## config.mk

```make
export PLATFORM = asap7
export DESIGN_NAME = bus_arbiter_4
export DESIGN_NICKNAME = d
export VERILOG_FILES = /design/src/rtl/bus_arb_pkg.sv /design/src/rtl/bus_arbiter_4_rr_pick4.sv /design/src/rtl/mux_4x1.sv /design/src/rtl/bus_arbiter_4.sv
export SDC_FILE = /design/constraint.sdc
export NUM_CORES = 1
export LEC_CHECK = 0
export BUFFER_PORTS_ARGS = -buffer_cell BUFx4_ASAP7_75t_R
export CORE_AREA = 1 1 10.1 8.5
export CORNER = TC
export DETAILED_ROUTE_END_ITERATION = 7
export DIE_AREA = 0 0 11.1 9.5
export PLACE_DENSITY = 0.78
export SLEW_MARGIN = 15
export SYNTH_ARGS = -nofsm -noshare
export SYNTH_HDL_FRONTEND = slang
export SYNTH_HIERARCHICAL = 1
export SYNTH_MINIMUM_KEEP_SIZE = 0
export SYNTH_SLANG_ARGS = --single-unit
```

## constraint.sdc

```tcl
# times in ps, capacitances in fF
create_clock -name clk -period 420 [get_ports clk]
set_clock_uncertainty 10 [all_clocks]
set_input_delay 105 -clock clk [delete_from_list [all_inputs] [get_ports clk]]
set_output_delay 105 -clock clk [all_outputs]
set_load 2 [all_outputs]
```

## src/rtl/bus_arb_pkg.sv

```systemverilog
// Shared types and encodings for the four-requester bus arbiter.
package bus_arb_pkg;

  typedef enum logic {
    IDLE  = 1'b0,
    GRANT = 1'b1
  } state_t;

  localparam int unsigned NUM_REQ = 4;

  // These match the mux_4x1 S encoding.
  localparam logic [1:0] SEL_A = 2'b00;
  localparam logic [1:0] SEL_B = 2'b01;
  localparam logic [1:0] SEL_C = 2'b10;
  localparam logic [1:0] SEL_D = 2'b11;

  function automatic logic [3:0] onehot2(input logic [1:0] idx);
    return 4'b0001 << idx;
  endfunction

endpackage

```

## src/rtl/bus_arbiter_4_rr_pick4.sv

```systemverilog
// Rotating priority picker: first set request bit at or after start, wrapping 3->0.
module rr_pick4
  import bus_arb_pkg::*;
(
  input  logic [3:0] req,
  input  logic [1:0] start,
  output logic       found,
  output logic [1:0] idx
);

  logic [1:0] j;

  always_comb begin
    found = 1'b0;
    idx   = '0;
    j     = '0;
    for (int unsigned i = 0; i < NUM_REQ; i++) begin
      j = start + 2'(i);
      if (!found && req[j]) begin
        found = 1'b1;
        idx   = j;
      end
    end
  end

endmodule

```

## src/rtl/mux_4x1.sv

```systemverilog
// 4:1 word multiplexer; S selects A/B/C/D.
module mux_4x1
  import bus_arb_pkg::*;
#(
  parameter int WIDTH = 16
) (
  input  logic [WIDTH-1:0] A,
  input  logic [WIDTH-1:0] B,
  input  logic [WIDTH-1:0] C,
  input  logic [WIDTH-1:0] D,
  input  logic [1:0]       S,
  output logic [WIDTH-1:0] Y
);

  always_comb begin
    Y = A;
    case (S)
      SEL_A:   Y = A;
      SEL_B:   Y = B;
      SEL_C:   Y = C;
      SEL_D:   Y = D;
      default: Y = A;
    endcase
  end

endmodule

```

## src/rtl/bus_arbiter_4.sv

```systemverilog
// Round-robin arbiter for four requesters sharing one select path, with bounded
// bursts and a registered output word.
module bus_arbiter_4
  import bus_arb_pkg::*;
#(
  parameter int WIDTH    = 16,
  parameter int MAX_HOLD = 4
) (
  input  logic             clk,
  input  logic             rst_n,
  input  logic [3:0]       req,
  input  logic [WIDTH-1:0] din_a,
  input  logic [WIDTH-1:0] din_b,
  input  logic [WIDTH-1:0] din_c,
  input  logic [WIDTH-1:0] din_d,
  output logic [3:0]       gnt,
  output logic [1:0]       sel,
  output logic [WIDTH-1:0] dout,
  output logic             dout_valid,
  output logic             busy
);

  state_t           state, state_n;
  logic [3:0]       gnt_n;
  logic [1:0]       sel_n;
  logic [1:0]       ptr, ptr_n;
  logic [3:0]       hold_cnt, hold_n;
  logic [1:0]       pick_start;
  logic             found;
  logic [1:0]       win;
  logic             beat;
  logic [WIDTH-1:0] mux_y;

  assign beat = |(gnt & req);
  assign busy = (state == GRANT);

  // In GRANT the re-pick always starts just past the owner, which is what ptr
  // becomes at that same edge; in IDLE it starts at the stored ptr.
  assign pick_start = (state == GRANT) ? sel + 2'd1 : ptr;

  rr_pick4 u_pick (
    .req   (req),
    .start (pick_start),
    .found (found),
    .idx   (win)
  );

  mux_4x1 #(.WIDTH(WIDTH)) u_mux (
    .A (din_a),
    .B (din_b),
    .C (din_c),
    .D (din_d),
    .S (sel),
    .Y (mux_y)
  );

  always_comb begin
    state_n = state;
    gnt_n   = gnt;
    sel_n   = sel;
    ptr_n   = ptr;
    hold_n  = hold_cnt;
    case (state)
      IDLE: begin
        gnt_n = '0;
        if (found) begin
          state_n = GRANT;
          gnt_n   = onehot2(win);
          sel_n   = win;
          hold_n  = '0;
        end
      end
      GRANT: begin
        if (beat && hold_cnt < 4'(MAX_HOLD - 1)) begin
          hold_n = hold_cnt + 4'd1;
        end else begin
          ptr_n  = sel + 2'd1;
          hold_n = '0;
          if (found) begin
            gnt_n = onehot2(win);
            sel_n = win;
          end else begin
            state_n = IDLE;
            gnt_n   = '0;
          end
        end
      end
      default: begin
        state_n = IDLE;
        gnt_n   = '0;
      end
    endcase
  end

  always_ff @(posedge clk or negedge rst_n) begin
    if (!rst_n) begin
      state    <= IDLE;
      gnt      <= '0;
      sel      <= SEL_A;
      ptr      <= '0;
      hold_cnt <= '0;
    end else begin
      state    <= state_n;
      gnt      <= gnt_n;
      sel      <= sel_n;
      ptr      <= ptr_n;
      hold_cnt <= hold_n;
    end
  end

  always_ff @(posedge clk or negedge rst_n) begin
    if (!rst_n) begin
      dout       <= '0;
      dout_valid <= 1'b0;
    end else begin
      dout_valid <= beat;
      if (beat) dout <= mux_y;
    end
  end

endmodule

```

# --- After elaboration in Yosys (flattened, before gate mapping) ---
# Index checks and enable logic that the tools add are counted.
word_totals:
  reg_bits: 30
  word_cells: 66
  input_bits: 70
op_classes:
  n_eq_ne: 5
  shift: 1
  magnitude_cmp: 5
  bitwise_logic: 3
  n_reduce_logical: 10
  n_mux: 30
  add_sub_neg: 5
ops:
  columns: ["cell", "n"]
  rows:
  - ["16-bit case mux with 4 select lines", 1]
  - ["4-bit two-way mux", 4]
  - ["4-bit case mux with 2 select lines", 2]
  - ["2-bit two-way mux", 7]
  - ["2-bit by 3-bit < comparator with 1-bit output (second input constant)", 4]
  - ["1-bit two-way mux", 10]
  - ["1-bit binary-select mux with 2-bit select", 4]
  - ["2-bit by 1-bit adder with 2-bit output (second input constant)", 2]
  - ["2-bit adder (second input constant)", 2]
  - ["4-bit by 1-bit adder with 4-bit output (second input constant)", 1]
  - ["4-bit AND", 1]
  - ["2-bit equality test (second input constant)", 2]
  - ["1-bit logical AND", 4]
  - ["4-bit by 2-bit < comparator with 1-bit output (second input constant)", 1]
  - ["2-bit != test (second input constant)", 2]
  - ["2-bit case mux with 2 select lines", 1]
  - ["4-bit OR reduction", 1]
  - ["1-bit by 2-bit << shifter with 4-bit output (first input constant)", 1]
  - ["1-bit logical NOT", 3]
  - ["2-bit by 1-bit equality test with 1-bit output (second input constant)", 1]
  - ["2-bit logical NOT", 1]
  - ["1-bit inverter", 2]
  - ["1-bit case mux with 2 select lines", 1]
  - ["2-bit AND reduction", 1]

# --- Longest topological paths before layout ---
# Gate-level depths: netlist of the first run.
logic_depth:
  word_depth: 18
  mapped_depth: 11

# --- Modules after synthesis ---
# Netlist of the first run, hierarchy kept.
modules_own_cells:
  columns: ["mod", "seq_area_each_um2", "n_inst", "cells_per_inst", "area_per_inst_um2"]
  rows:
  - ["bus_arbiter_4", 10.614, 1, 127, 19.902]
  - ["mux_4x1", 0.000, 1, 122, 11.737]
  - ["rr_pick4", 0.000, 1, 15, 1.385]

# --- Worst setup path before layout of the first run ---
# Ideal clock, no wire load.
synth_path:
  path_type: "reg-to-reg"
  startpoint: "reg sel[0]"
  endpoint: "reg gnt[2]"
  required_time_ps: 390.9
  path_buffers: 1
  setup_time_ps: 19.1
  t_arrival_ps: 295.6
  path_slack_ps: 95.3
  stages_incl_launch_ff: 10
  synth_period_minus_slack_ps: 324.7
  cell_sequence: "DFFASRHQNx1 > XNOR2x2 > AND2x2 > AOI21x1 > BUFx6f > OR3x1 > OA211x2 > AOI21x1 > AND4x1 > AO21x1"
synth_between:
  elab_chain_len: 18
  elab_cells_between_ends: 31
synth_lines:
  columns: ["element", "line_no", "rtl"]
  rows:
  - ["start, declared", "bus_arbiter_4.sv:17", "output logic [1:0] sel,"]
  - ["start signal, assigned", "bus_arbiter_4.sv:105", "sel <= sel_n;"]
  - ["2-bit by 1-bit adder with 2-bit output *", "bus_arbiter_4.sv:39", "assign pick_start = (state == GRANT) ? sel + 2'd1 : ptr;"]
  - ["2-bit two-way mux *", "bus_arbiter_4.sv:39", null]
  - ["via pick_start[1]", "bus_arbiter_4.sv:28", "logic [1:0] pick_start;"]
  - ["parallel branches: the longest is 11 deep, another holds 2-bit by 1-bit adder with 2-bit output", null, null]
  - ["2-bit two-way mux *", "bus_arbiter_4_rr_pick4.sv:19", "if (!found && req[j]) begin"]
  - ["via win[1]", "bus_arbiter_4.sv:30", "logic [1:0] win;"]
  - ["1-bit by 2-bit << shifter with 4-bit output *", "bus_arb_pkg.sv:18", "return 4'b0001 << idx;"]
  - ["4-bit two-way mux *", "bus_arbiter_4.sv:66, bus_arbiter_4.sv:79", null]
  - ["4-bit two-way mux", "bus_arbiter_4.sv:74", "if (beat && hold_cnt < 4'(MAX_HOLD - 1)) begin"]
  - ["4-bit case mux with 2 select lines *", "bus_arbiter_4.sv:63", "case (state)"]
  - ["end signal, assigned", "bus_arbiter_4.sv:104", "gnt <= gnt_n;"]
  - ["end, declared", "bus_arbiter_4.sv:16", "output logic [3:0] gnt,"]
# Mark *: on every way through the listed nets, which the timed path passes. The select of a mux whose other input is x is not followed.
# A chain may end at the register's enable or synchronous reset.

# --- Worst setup path in the final report of the first run ---
layout_path:
  startpoint: "reg sel[0]"
  endpoint: "out sel[0]"
# No word-level cell between the ends.

==> metrics.yaml, run 1 <==
avgSynthCellArea_um2: 0.125
p_per_area_nw_per_um2: 15300
wl_m2_um: 225
finalCritPeriodShare_pct: 88.4
cp_top_family: "buffers and inverters"
cts_buffer_depth: 2
r2r_end: "gnt[2]"
status: "completed"
area_growth_pct: 30.6
slew_violations: 0
setup_tns_ps: 0
path_class: "flip-flop to primary output"
grt_pass1_wl_um: 1100
nets: 446
dr.pass1.iters: 2
grt.total_usage_pct: 8.17
post-place-ws_ps: 81.6
cts_buffers: 3
layout_commonest_cell: "BUFx4"
dpl.hpwl_um: 552
cp-start-kind: "flip-flop"
grt_overflow: 0
cp_num_buf_inv: 2
rrSetupSlack_ps: 76
ys_warn_count: 34
hold_buffers: 0
core-area_um2: 66.1
vdd_drop_max_uv: 4020
wl_um: 670
die_h_um: 9.50
vias: 2549
diodes: 0
multi_input_area_um2: 16.9
ctsResizeCount: 0
clkTransAtPathRegs_ps: 48
timing.final.hold_violations: 0
fill_cells: 375
p_switching_mw: 0.284
final_layout_size_suffix_gt1_share_pct: 48.3
avgRoutedWirePerCell_um: 1.56
synth_area_um2: 33.0
crit_chain: "INVx1 -> BUFx4"
cp-end-kind: "primary output"
min_period_ps: 371
crit_arrival_ps: 256
ant_nets: 0
seqPwrFrac_pct: 24.6
setup_viol_count_final: 0
cts_sinks: 28
min_path_type: "input pin to asynchronous set/reset pin"
drt-initial-drc-count: 51
io-pin-count: 94
wl_m3_um: 296
path_max_fanout: 18
relSlewSlack_pct: 63.0
start_util_pct: 49.9
cpMaxStageDelayCell: "DFFASRHQNx1"
yosys_register_bits: 28
viasPerCell: 5.94
power_switching_share_pct: 43.1
crit_cells: 2
internal-power_mw: 0.374
routed.top_layer: "M5"
synth_cell_types: 30
cts_root_buffer: "BUFx2"
cts_tree: "done"
grt_max_degree: 36
crit_start: "sel[0]"
ys_seq_area_share_pct: 32.1
wl_m4_um: 88
p_leak_nw: 31.4
cp.required_ps: 305
timing.rr.start: "busy"
cap_viol_max_count: 0
tightest_slew_ps: 118
pwr-share-clk_pct: 5.0
rows: 27
max_freq_ghz: 2.69
drc: 0
place_congestion: 0.562
cts_setup_buffers: 0
fin_ws_ps: 48.5
clk_latency_ps: 52
r2r_cells: 8
htreeDepth: 1
netlist_instances: 264
slowest_delay_ps: 84
grt_pass1_vias: 2479
dieArea_um2: 105
endpoint: "sel[0]"
combPwrFrac_pct: 70.4
register_area_um2: 10.6
die_w_um: 11.1
io_buffers: 93
final_cell_mix: "BUFx4 (93), INVx1 (56), NAND2x1 (35)"
rsz0062_at_grt: "no"
==> worst register-to-register path, stage by stage, from the launching register on <==
cell and delay, ps:
DFFASRHQNx1 99, NOR2x1 37, AOI21x1 24, INVx1 20
OR3x1 31, OA211x2 38, AOI21x1 24, AND4x1 34
AO21x1 16
==> Yosys cell counts (all sizes together) <==
cell        n  share of area, %
AND2        3              0.79
AND4        2              0.62
AO21       22               6.4
AO22        2              0.88
AO32        1              0.35
AOI21       4               1.4
AOI22       3               1.3
BUF        15               7.9
DFFASRHQN  28                32
INV        63               8.7
NAND2      36               9.7
NOR2       35                12
OA21        2              0.62
OA211      33                12
OAI21       5               1.8
OAI22       1              0.44
OR2         2              0.79
OR3         3              0.79
OR4         2              0.62
TIEHI       1              0.13
XNOR2       1              0.49
==> kinds of logic after synthesis <==
group                     after synthesis  share of synthesized area (%)
buffers and inverters                  78                           16.6
DFF                                    28                           32.1
and+or+nand+nor                        83                           25.8
AOI/OAI and AO/OA                      73                           24.9
other                                   1                          0.132
xor gates and xnor gates                1                          0.486
==> worst min-delay path by stage <==
stage	startpoint	depth (start not counted)	slack [ps]	to
5_1_grt	rst_n	1	39	dout[8]
3_5_place_dp	gnt[1]	1	50	gnt[1]
6_report	rst_n	1	42	dout[8]
3_3_place_gp	hold_cnt[1]	1	49	hold_cnt[1]
4_1_cts	rst_n	1	43	dout[8]
2_1_floorplan	hold_cnt[1]	1	46	hold_cnt[1]
==> stage by stage <==
step                      hold WS (ps)  cells  power [mW]  cell area [µm²]  utilization [%]
after detailed placement          49.7    425       0.631             42.9             64.8
after floorplan                   46.4    291       0.592             34.2                -
after global placement            49.0    425       0.626             42.9             64.8
after CTS                         43.1    429       0.662             43.1             65.2
after global routing              39.0    429       0.687             43.1             65.2
final                             41.8    429       0.658             43.1             65.2
==> registers in the layout (all words and copies together), names as in the netlist <==
register    cells
dout           16
gnt             4
ptr             2
sel             2
hold_cnt        2
dout_valid      1
busy            1
==> routing by layer <==
metal	vias to the layer above	GRT usage, %
M3	183	15.4
M7	-	0
M1	1031	-
M5	0	4.01
M2	1272	16.6
M4	63	4.08
M6	0	0
==> cell type report <==
class / instances / area share, %
Multi-Input combinational cell: 157 / 39.1
Tie cell: 28 / 2.84
Clock inverter: 1 / 0.169
Clock buffer: 3 / 0.507
Tap cell: 54 / 3.65
Sequential cell: 28 / 24.6
Timing Repair Buffer: 95 / 22.4
Inverter: 63 / 6.69
==> power by group through the flow <==
stage               sequential [mW]  clock, mW  combinational (mW)
finish                        0.162     0.0329               0.463
global route                  0.165     0.0355               0.487
CTS                           0.162     0.0332               0.467
detailed placement            0.165          0               0.466
global placement              0.165          0               0.461
floorplan                     0.161          0               0.431
Power figures use the tool's default switching activity.
==> inputs of run 2 (changes only) <==
ABC_AREA = 1   (was default)
CORE_AREA = 2 2 12.6 10.7   (was 1 1 10.1 8.5)
DIE_AREA = 0 0 14.6 12.7   (was 0 0 11.1 9.5)
GPL_ROUTABILITY_DRIVEN = 0   (was default)
PLACE_DENSITY = 0.74   (was 0.78)
==> run 2 against run 1 <==
Compared with the run above: utilization down 2.4 points; synthesized cell count up 41%; sequential power about the same; clock power up 16%; hold slack better by 0.18 ps; synthesized area up 35%; critical path depth up 1; first-iteration DRC count up 35%; fmax down 7.6%; design area up 28%; die area up 76%; power up 42%; largest cell class unchanged.
==> metrics.yaml, run 2 <==
hold_slack_ps: 42.0  # +0.177 ps
top_register: "dout"
setup_tns_ps: 0  # unchanged
dr.pass1.iters: 4  # +2
die_h_um: 12.7  # +34%
slowest_delay_ps: 75  # -9 ps
use_m3_pct: 12.6  # -2.9 points
yosys.area.top_type: "DFFASRHQNx1"
drt-initial-drc-count: 69  # +35%
largest_reg_flops: 16  # unchanged
tightest_slew_ps: 226  # +107 ps
combPwrFrac_pct: 78.8  # +8.4 points
start_util_pct: 50.4  # +0.50 points
pwr-share-clk_pct: 4.1  # -0.9 points
p_switching_mw: 0.495  # +74%
post-place-ws_ps: 32.7  # -48.9 ps
cpMaxStageDelayCell: "BUFx3"
grt_max_degree: 53  # +47%
hold_buffers: 0  # unchanged
rows: 31  # +15%
ys_warn_count: 34  # unchanged
cts_root_buffer: "BUFx2"
seqPwrFrac_pct: 17.1  # -7.5 points
crit_chain: "INVx2 -> BUFx3 -> BUFx4"
ant_nets: 0  # unchanged
vias: 3079  # +21%
clkTransAtPathRegs_ps: 46  # -2 ps
wl_um: 912  # +36%
timing.final.hold_violations: 0  # unchanged
synth.area.top_cells: "DFFASRHQNx1 (24%), NOR2x1 (12%), NOR3x1 (12%), NOR2x2 (8.2%), INVx1 (8.2%)"
clk_latency_ps: 52  # about the same
yosysTopAreaCellShare_pct: 23.9  # -8.3 points
slew_violations: 0  # unchanged
cts_setup_buffers: 0  # unchanged
dp.cells: 541  # +27%
setup_viol_count_final: 0  # unchanged
ys_seq_area_share_pct: 23.9  # -8.3 points
dieArea_um2: 185  # +76%
grt.total_usage_pct: 6.05  # -2.1 points
synth-main-ff-cell: "DFFASRHQNx1"
internal-power_mw: 0.438  # +17%
power.total_mw: 0.933  # +42%
cp-end-kind: "primary output"
fill_cells: 503  # +34%
die_w_um: 14.6  # +32%
nets: 554  # +24%
grt_pass1_wl_um: 1490  # +36%
dpl.hpwl_um: 799  # +45%
yosysMostFrequentCell: "INVx1"
min_path_type: "input pin to asynchronous set/reset pin"
vdd_drop_max_uv: 7280  # +81%
max_freq_ghz: 2.49  # -7.6%
finalCritPeriodShare_pct: 95.7  # +7.3 points
synth_area_um2: 44.5  # +35%
yosys_register_bits: 28  # unchanged
final_layout_size_suffix_gt1_share_pct: 35.6  # -13 points
synthTopCellsByCount: "INVx1 (83), NOR2x1 (60), NOR3x1 (32)"
final_cell_mix: "BUFx4 (93), INVx1 (81), NOR2x1 (60)"
p_leak_nw: 39.1  # +24%
rsz0062_at_grt: "no"
drc: 0  # unchanged
fin_cells: 545  # +27%
cp-start-kind: "flip-flop"
crit_start: "sel[0]"
cts_sinks: 28  # unchanged
use_m2_pct: 11.5  # -5.2 points
layout_commonest_cell: "BUFx4"
grt_pass1_vias: 3124  # +26%
core-area_um2: 88.1  # +33%
ctsResizeCount: 0  # unchanged
power_switching_share_pct: 53.0  # +9.9 points
cts_buffers: 3  # unchanged
io_buffers: 93  # unchanged
status: "completed"
grt_busiest_layer: "M3"
top_regs: "dout: 16 flops, gnt: 4 flops"
area_growth_pct: 24.6
netlist_instances: 372  # +41%
grt_overflow: 0  # unchanged
io-pin-count: 94  # unchanged
grt_use_m4_pct: 2.93  # -1.2 points
path_class: "flip-flop to primary output"
avgSynthCellArea_um2: 0.120  # -4.5%
cts_tree: "done"
cap_viol_max_count: 0  # unchanged
relSlewSlack_pct: 29.5  # -34 points
p_per_area_nw_per_um2: 16800  # +10%
crit_arrival_ps: 287  # +30 ps
min_period_ps: 402  # +30.5 ps
cp.required_ps: 305  # about the same
viasPerCell: 5.65  # -4.9%
async_flop_share_pct: 100  # unchanged
htreeDepth: 1  # unchanged
avgRoutedWirePerCell_um: 1.67  # +7.1%
path_max_fanout: 52  # +34
diodes: 0  # unchanged
cts_buffer_depth: 2  # unchanged
fin_ws_ps: 18.1  # -30.5 ps
timing.rr.start: "sel[0]"
synth_cell_types: 29  # -3.3%
[run 2: cell types whose count changed after synthesis, moves of 4 or more]
cell	before	now
NOR2x2	18	25
OAI21x1	5	10
OA211x2	33	0
NAND2x1	35	30
NOR2x1	17	60
AOI21x1	4	9
NOR3x1	0	32
INVx1	57	83
NAND2x2	1	22
AND3x1	0	20
AO21x1	9	5
[run 2: cell families (layout without fill, tap and decap cells)]
| kind of cell | after synthesis | in the layout | synth area share, % |
|---|---|---|---|
| AO/OA/AOI/OAI | 41 | 41 | 10.3 |
| buffers and inverters | 106 | 190 | 14.8 |
| other | 1 | 28 | 0.0984 |
| AND/OR/NAND/NOR | 193 | 193 | 49.9 |
| XOR/XNOR | 3 | 3 | 1.12 |
| flip-flops | 28 | 28 | 23.9 |
[run 2: cell type report]
class / count / area [µm²] / share of cell area, %
tie: 28 / 1.22 / 2.21
tap: 62 / 1.81 / 3.26
inverter: 88 / 4.11 / 7.42
clock buffer: 4 / 0.394 / 0.711
sequential: 28 / 10.6 / 19.2
timing repair buffer: 98 / 9.99 / 18.0
multi-input combinational: 237 / 27.2 / 49.2
[run 2: routing by layer]
layer	up-vias	routed length [µm]
M1	1301	-
M2	1558	307
M3	158	443
M4	62	92
M5	0	69
M6	0	0
M7	-	0
[run 2: path summary, 6_finish.rpt]
path	slack (ps)	depth (start not counted)	to
setup / recovery	18	3	sel[0]
hold / removal	42	1	dout_valid
setup reg to reg	28	13	gnt[1]
hold reg to reg	48	1	hold_cnt[1]
max in group asynchronous	328	1	ptr[0]
min in group clk	48	1	hold_cnt[1]
[run 2: worst max-delay path: cells and delay by family (launching register included)]
family / cells / cell delay [ps]
buffers and inverters: 3 / 153
DFF: 1 / 74
[run 2: stage by stage]
stage	area (µm²)	util (%)
after floorplan	45.6	-
after global placement	55.0	62.4
after detailed placement	55.0	62.4
after CTS	55.4	62.8
after global routing	55.4	62.8
final	55.4	62.8
[run 2: power groups by stage]
stage	clock (mW)	combinational, mW	sequential [mW]
global placement	0	0.734	0.163
CTS	0.0387	0.743	0.160
finish	0.0383	0.735	0.160
global route	0.0411	0.774	0.163
detailed placement	0	0.741	0.163
floorplan	0	0.672	0.158
==> inputs of run 3 (changes only) <==
CORE_AREA = 2 2 15.8 13.2   (was 2 2 12.6 10.7)
DIE_AREA = 0 0 17.8 15.2   (was 0 0 14.6 12.7)
PLACE_DENSITY = 0.48   (was 0.74)
==> run 3 against run 2 <==
Compared with the run above: fmax grew 4.2%; critical path depth is the same; worst setup slack gained 16 ps; count of clock-buffer cells in the layout shrank 1; register-to-register slack gained 12 ps; highest routed layer unchanged.
==> metrics.yaml, run 3 (synthesis results as in run 2) <==
ant_nets: 0  # unchanged
combPwrFrac_pct: 79.0  # +0.2 points
cp-start-kind: "flip-flop"
top_register: "dout"
ctsResizeCount: 0  # unchanged
die_w_um: 17.8  # +22%
cp-end-kind: "primary output"
r2r_end: "gnt[0]"
rsz0062_at_grt: "no"
clk_latency_ps: 55  # +3 ps
pwr-share-clk_pct: 3.8  # -0.3 points
layout_commonest_cell: "BUFx4"
status: "completed"
cts_setup_buffers: 0  # unchanged
wl_m3_um: 360  # -19%
top_regs: "dout: 16 flops, gnt: 4 flops"
dpl.hpwl_um: 828  # +3.6%
rows: 40  # +29%
crit_start: "sel[1]"
grt.total_usage_pct: 4.38  # -1.7 points
p_per_area_nw_per_um2: 16700  # -1.1%
cts_tree: "done"
path_max_fanout: 34  # -35%
start_util_pct: 30.0  # -20 points
min_period_ps: 386  # -16.1 ps
min_path_type: "input pin to asynchronous set/reset pin"
clkTransAtPathRegs_ps: 27  # -19 ps
wl_m2_um: 383  # +25%
max_freq_ghz: 2.59  # +4.2%
nets: 554  # unchanged
r2r_cells: 12  # -1
vdd_drop_max_uv: 5090  # -30%
avgRoutedWirePerCell_um: 1.69  # +1.1%
die_h_um: 15.2  # +20%
hold_buffers: 0  # unchanged
viasPerCell: 5.28  # -6.6%
io-pin-count: 94  # unchanged
relSlewSlack_pct: 49.8  # +20 points
timing.rr.start: "sel[0]"
path_class: "flip-flop to primary output"
rrSetupSlack_ps: 40  # +12 ps
hold_slack_ps: 46.4  # +4.42 ps
dp.cells: 559  # +3.3%
dr.pass1.iters: 2  # -2
cts_sinks: 28  # unchanged
cts_root_buffer: "BUFx4"
grt_pass1_wl_um: 1560  # +4.2%
drt-initial-drc-count: 87  # +26%
grt_max_degree: 53  # unchanged
fin_area_um2: 55.9  # +1.0%
setup_viol_count_final: 0  # unchanged
diodes: 0  # unchanged
wl_m4_um: 166  # +80%
internal-power_mw: 0.439  # +0.16%
largest_reg_flops: 16  # unchanged
grt_overflow: 0  # unchanged
finalCritPeriodShare_pct: 91.9  # -3.8 points
tightest_slew_ps: 161  # -65.1 ps
p_switching_mw: 0.493  # -0.37%
io_buffers: 93  # unchanged
area_growth_pct: 25.8
grt_pass1_vias: 3001  # -3.9%
core-area_um2: 148  # +68%
cts_buffer_depth: 2  # unchanged
final_layout_size_suffix_gt1_share_pct: 35.5  # -0.13 points
cap_viol_max_count: 0  # unchanged
cp.required_ps: 305  # about the same
cts_buffers: 3  # unchanged
power.total_mw: 0.932  # -0.12%
slew_violations: 0  # unchanged
vias: 2967  # -3.6%
wl_um: 951  # +4.3%
timing.final.hold_violations: 0  # unchanged
final_cell_mix: "BUFx4 (96), INVx1 (81), NOR2x1 (60)"
seqPwrFrac_pct: 17.2  # about the same
place_area_um2: 55.6  # +1.2%
drc: 0  # unchanged
fin_cells: 562  # +3.1%
p_leak_nw: 39.2  # +0.31%
htreeDepth: 1  # unchanged
dieArea_um2: 271  # +46%
setup_tns_ps: 0  # unchanged
crit_arrival_ps: 271  # -16 ps
power_switching_share_pct: 52.9  # -0.13 points
[run 3: how the worst max path moves through the flow]
| stage | endpoint | slack, ps | depth (start not counted) |
|---|---|---|---|
| finish | sel[1] | 34 | 3 |
| detailed placement | gnt[0] | 37 | 12 |
| CTS | sel[1] | 36 | 3 |
| global route | sel[1] | 20 | 3 |
| global placement | gnt[0] | 40 | 12 |
| floorplan | hold_cnt[1] | 28 | 13 |
[run 3: layer usage]
| layer | GRT usage (%) | part of all wire [%] | up-vias |
|---|---|---|---|
| M1 | - | - | 1300 |
| M2 | 9.24 | 40 | 1486 |
| M3 | 7.18 | 38 | 143 |
| M4 | 4.00 | 17 | 38 |
| M5 | 1.37 | 4.1 | 0 |
| M6 | 0 | 0 | 0 |
| M7 | 0 | 0 | - |
[run 3: layout make-up]
| class | instances | area, µm² |
|---|---|---|
| Fill cell | 780 | 92.2 |
| Tie cell | 28 | 1.22 |
| Timing Repair Buffer | 98 | 10.1 |
| Inverter | 88 | 4.11 |
| Sequential cell | 28 | 10.6 |
| Tap cell | 80 | 2.33 |
| Clock buffer | 3 | 0.306 |
| Multi-Input combinational cell | 237 | 27.2 |
[run 3: critical path: stages, from the launching register on]
cell and delay (ps):
DFFASRHQNx1 71, INVx2 22, BUFx3 64, BUFx4 51
[run 3: power groups by stage]
| stage | Sequential, mW | Clock, mW | Combinational (mW) |
|---|---|---|---|
| 2_1_floorplan | 0.158 | 0 | 0.672 |
| 3_3_place_gp | 0.163 | 0 | 0.746 |
| 3_5_place_dp | 0.164 | 0 | 0.748 |
| 4_1_cts | 0.161 | 0.0363 | 0.749 |
| 5_1_grt | 0.163 | 0.0384 | 0.780 |
| 6_report | 0.160 | 0.0355 | 0.736 |
[run 3: through the flow]
step | setup WS [ps] | util (%)
2_1_floorplan | 28.0 | -
3_3_place_gp | 39.8 | 37.5
3_5_place_dp | 36.8 | 37.5
4_1_cts | 36.3 | 37.8
5_1_grt | 20.3 | 37.8
6_report | 34.2 | 37.8
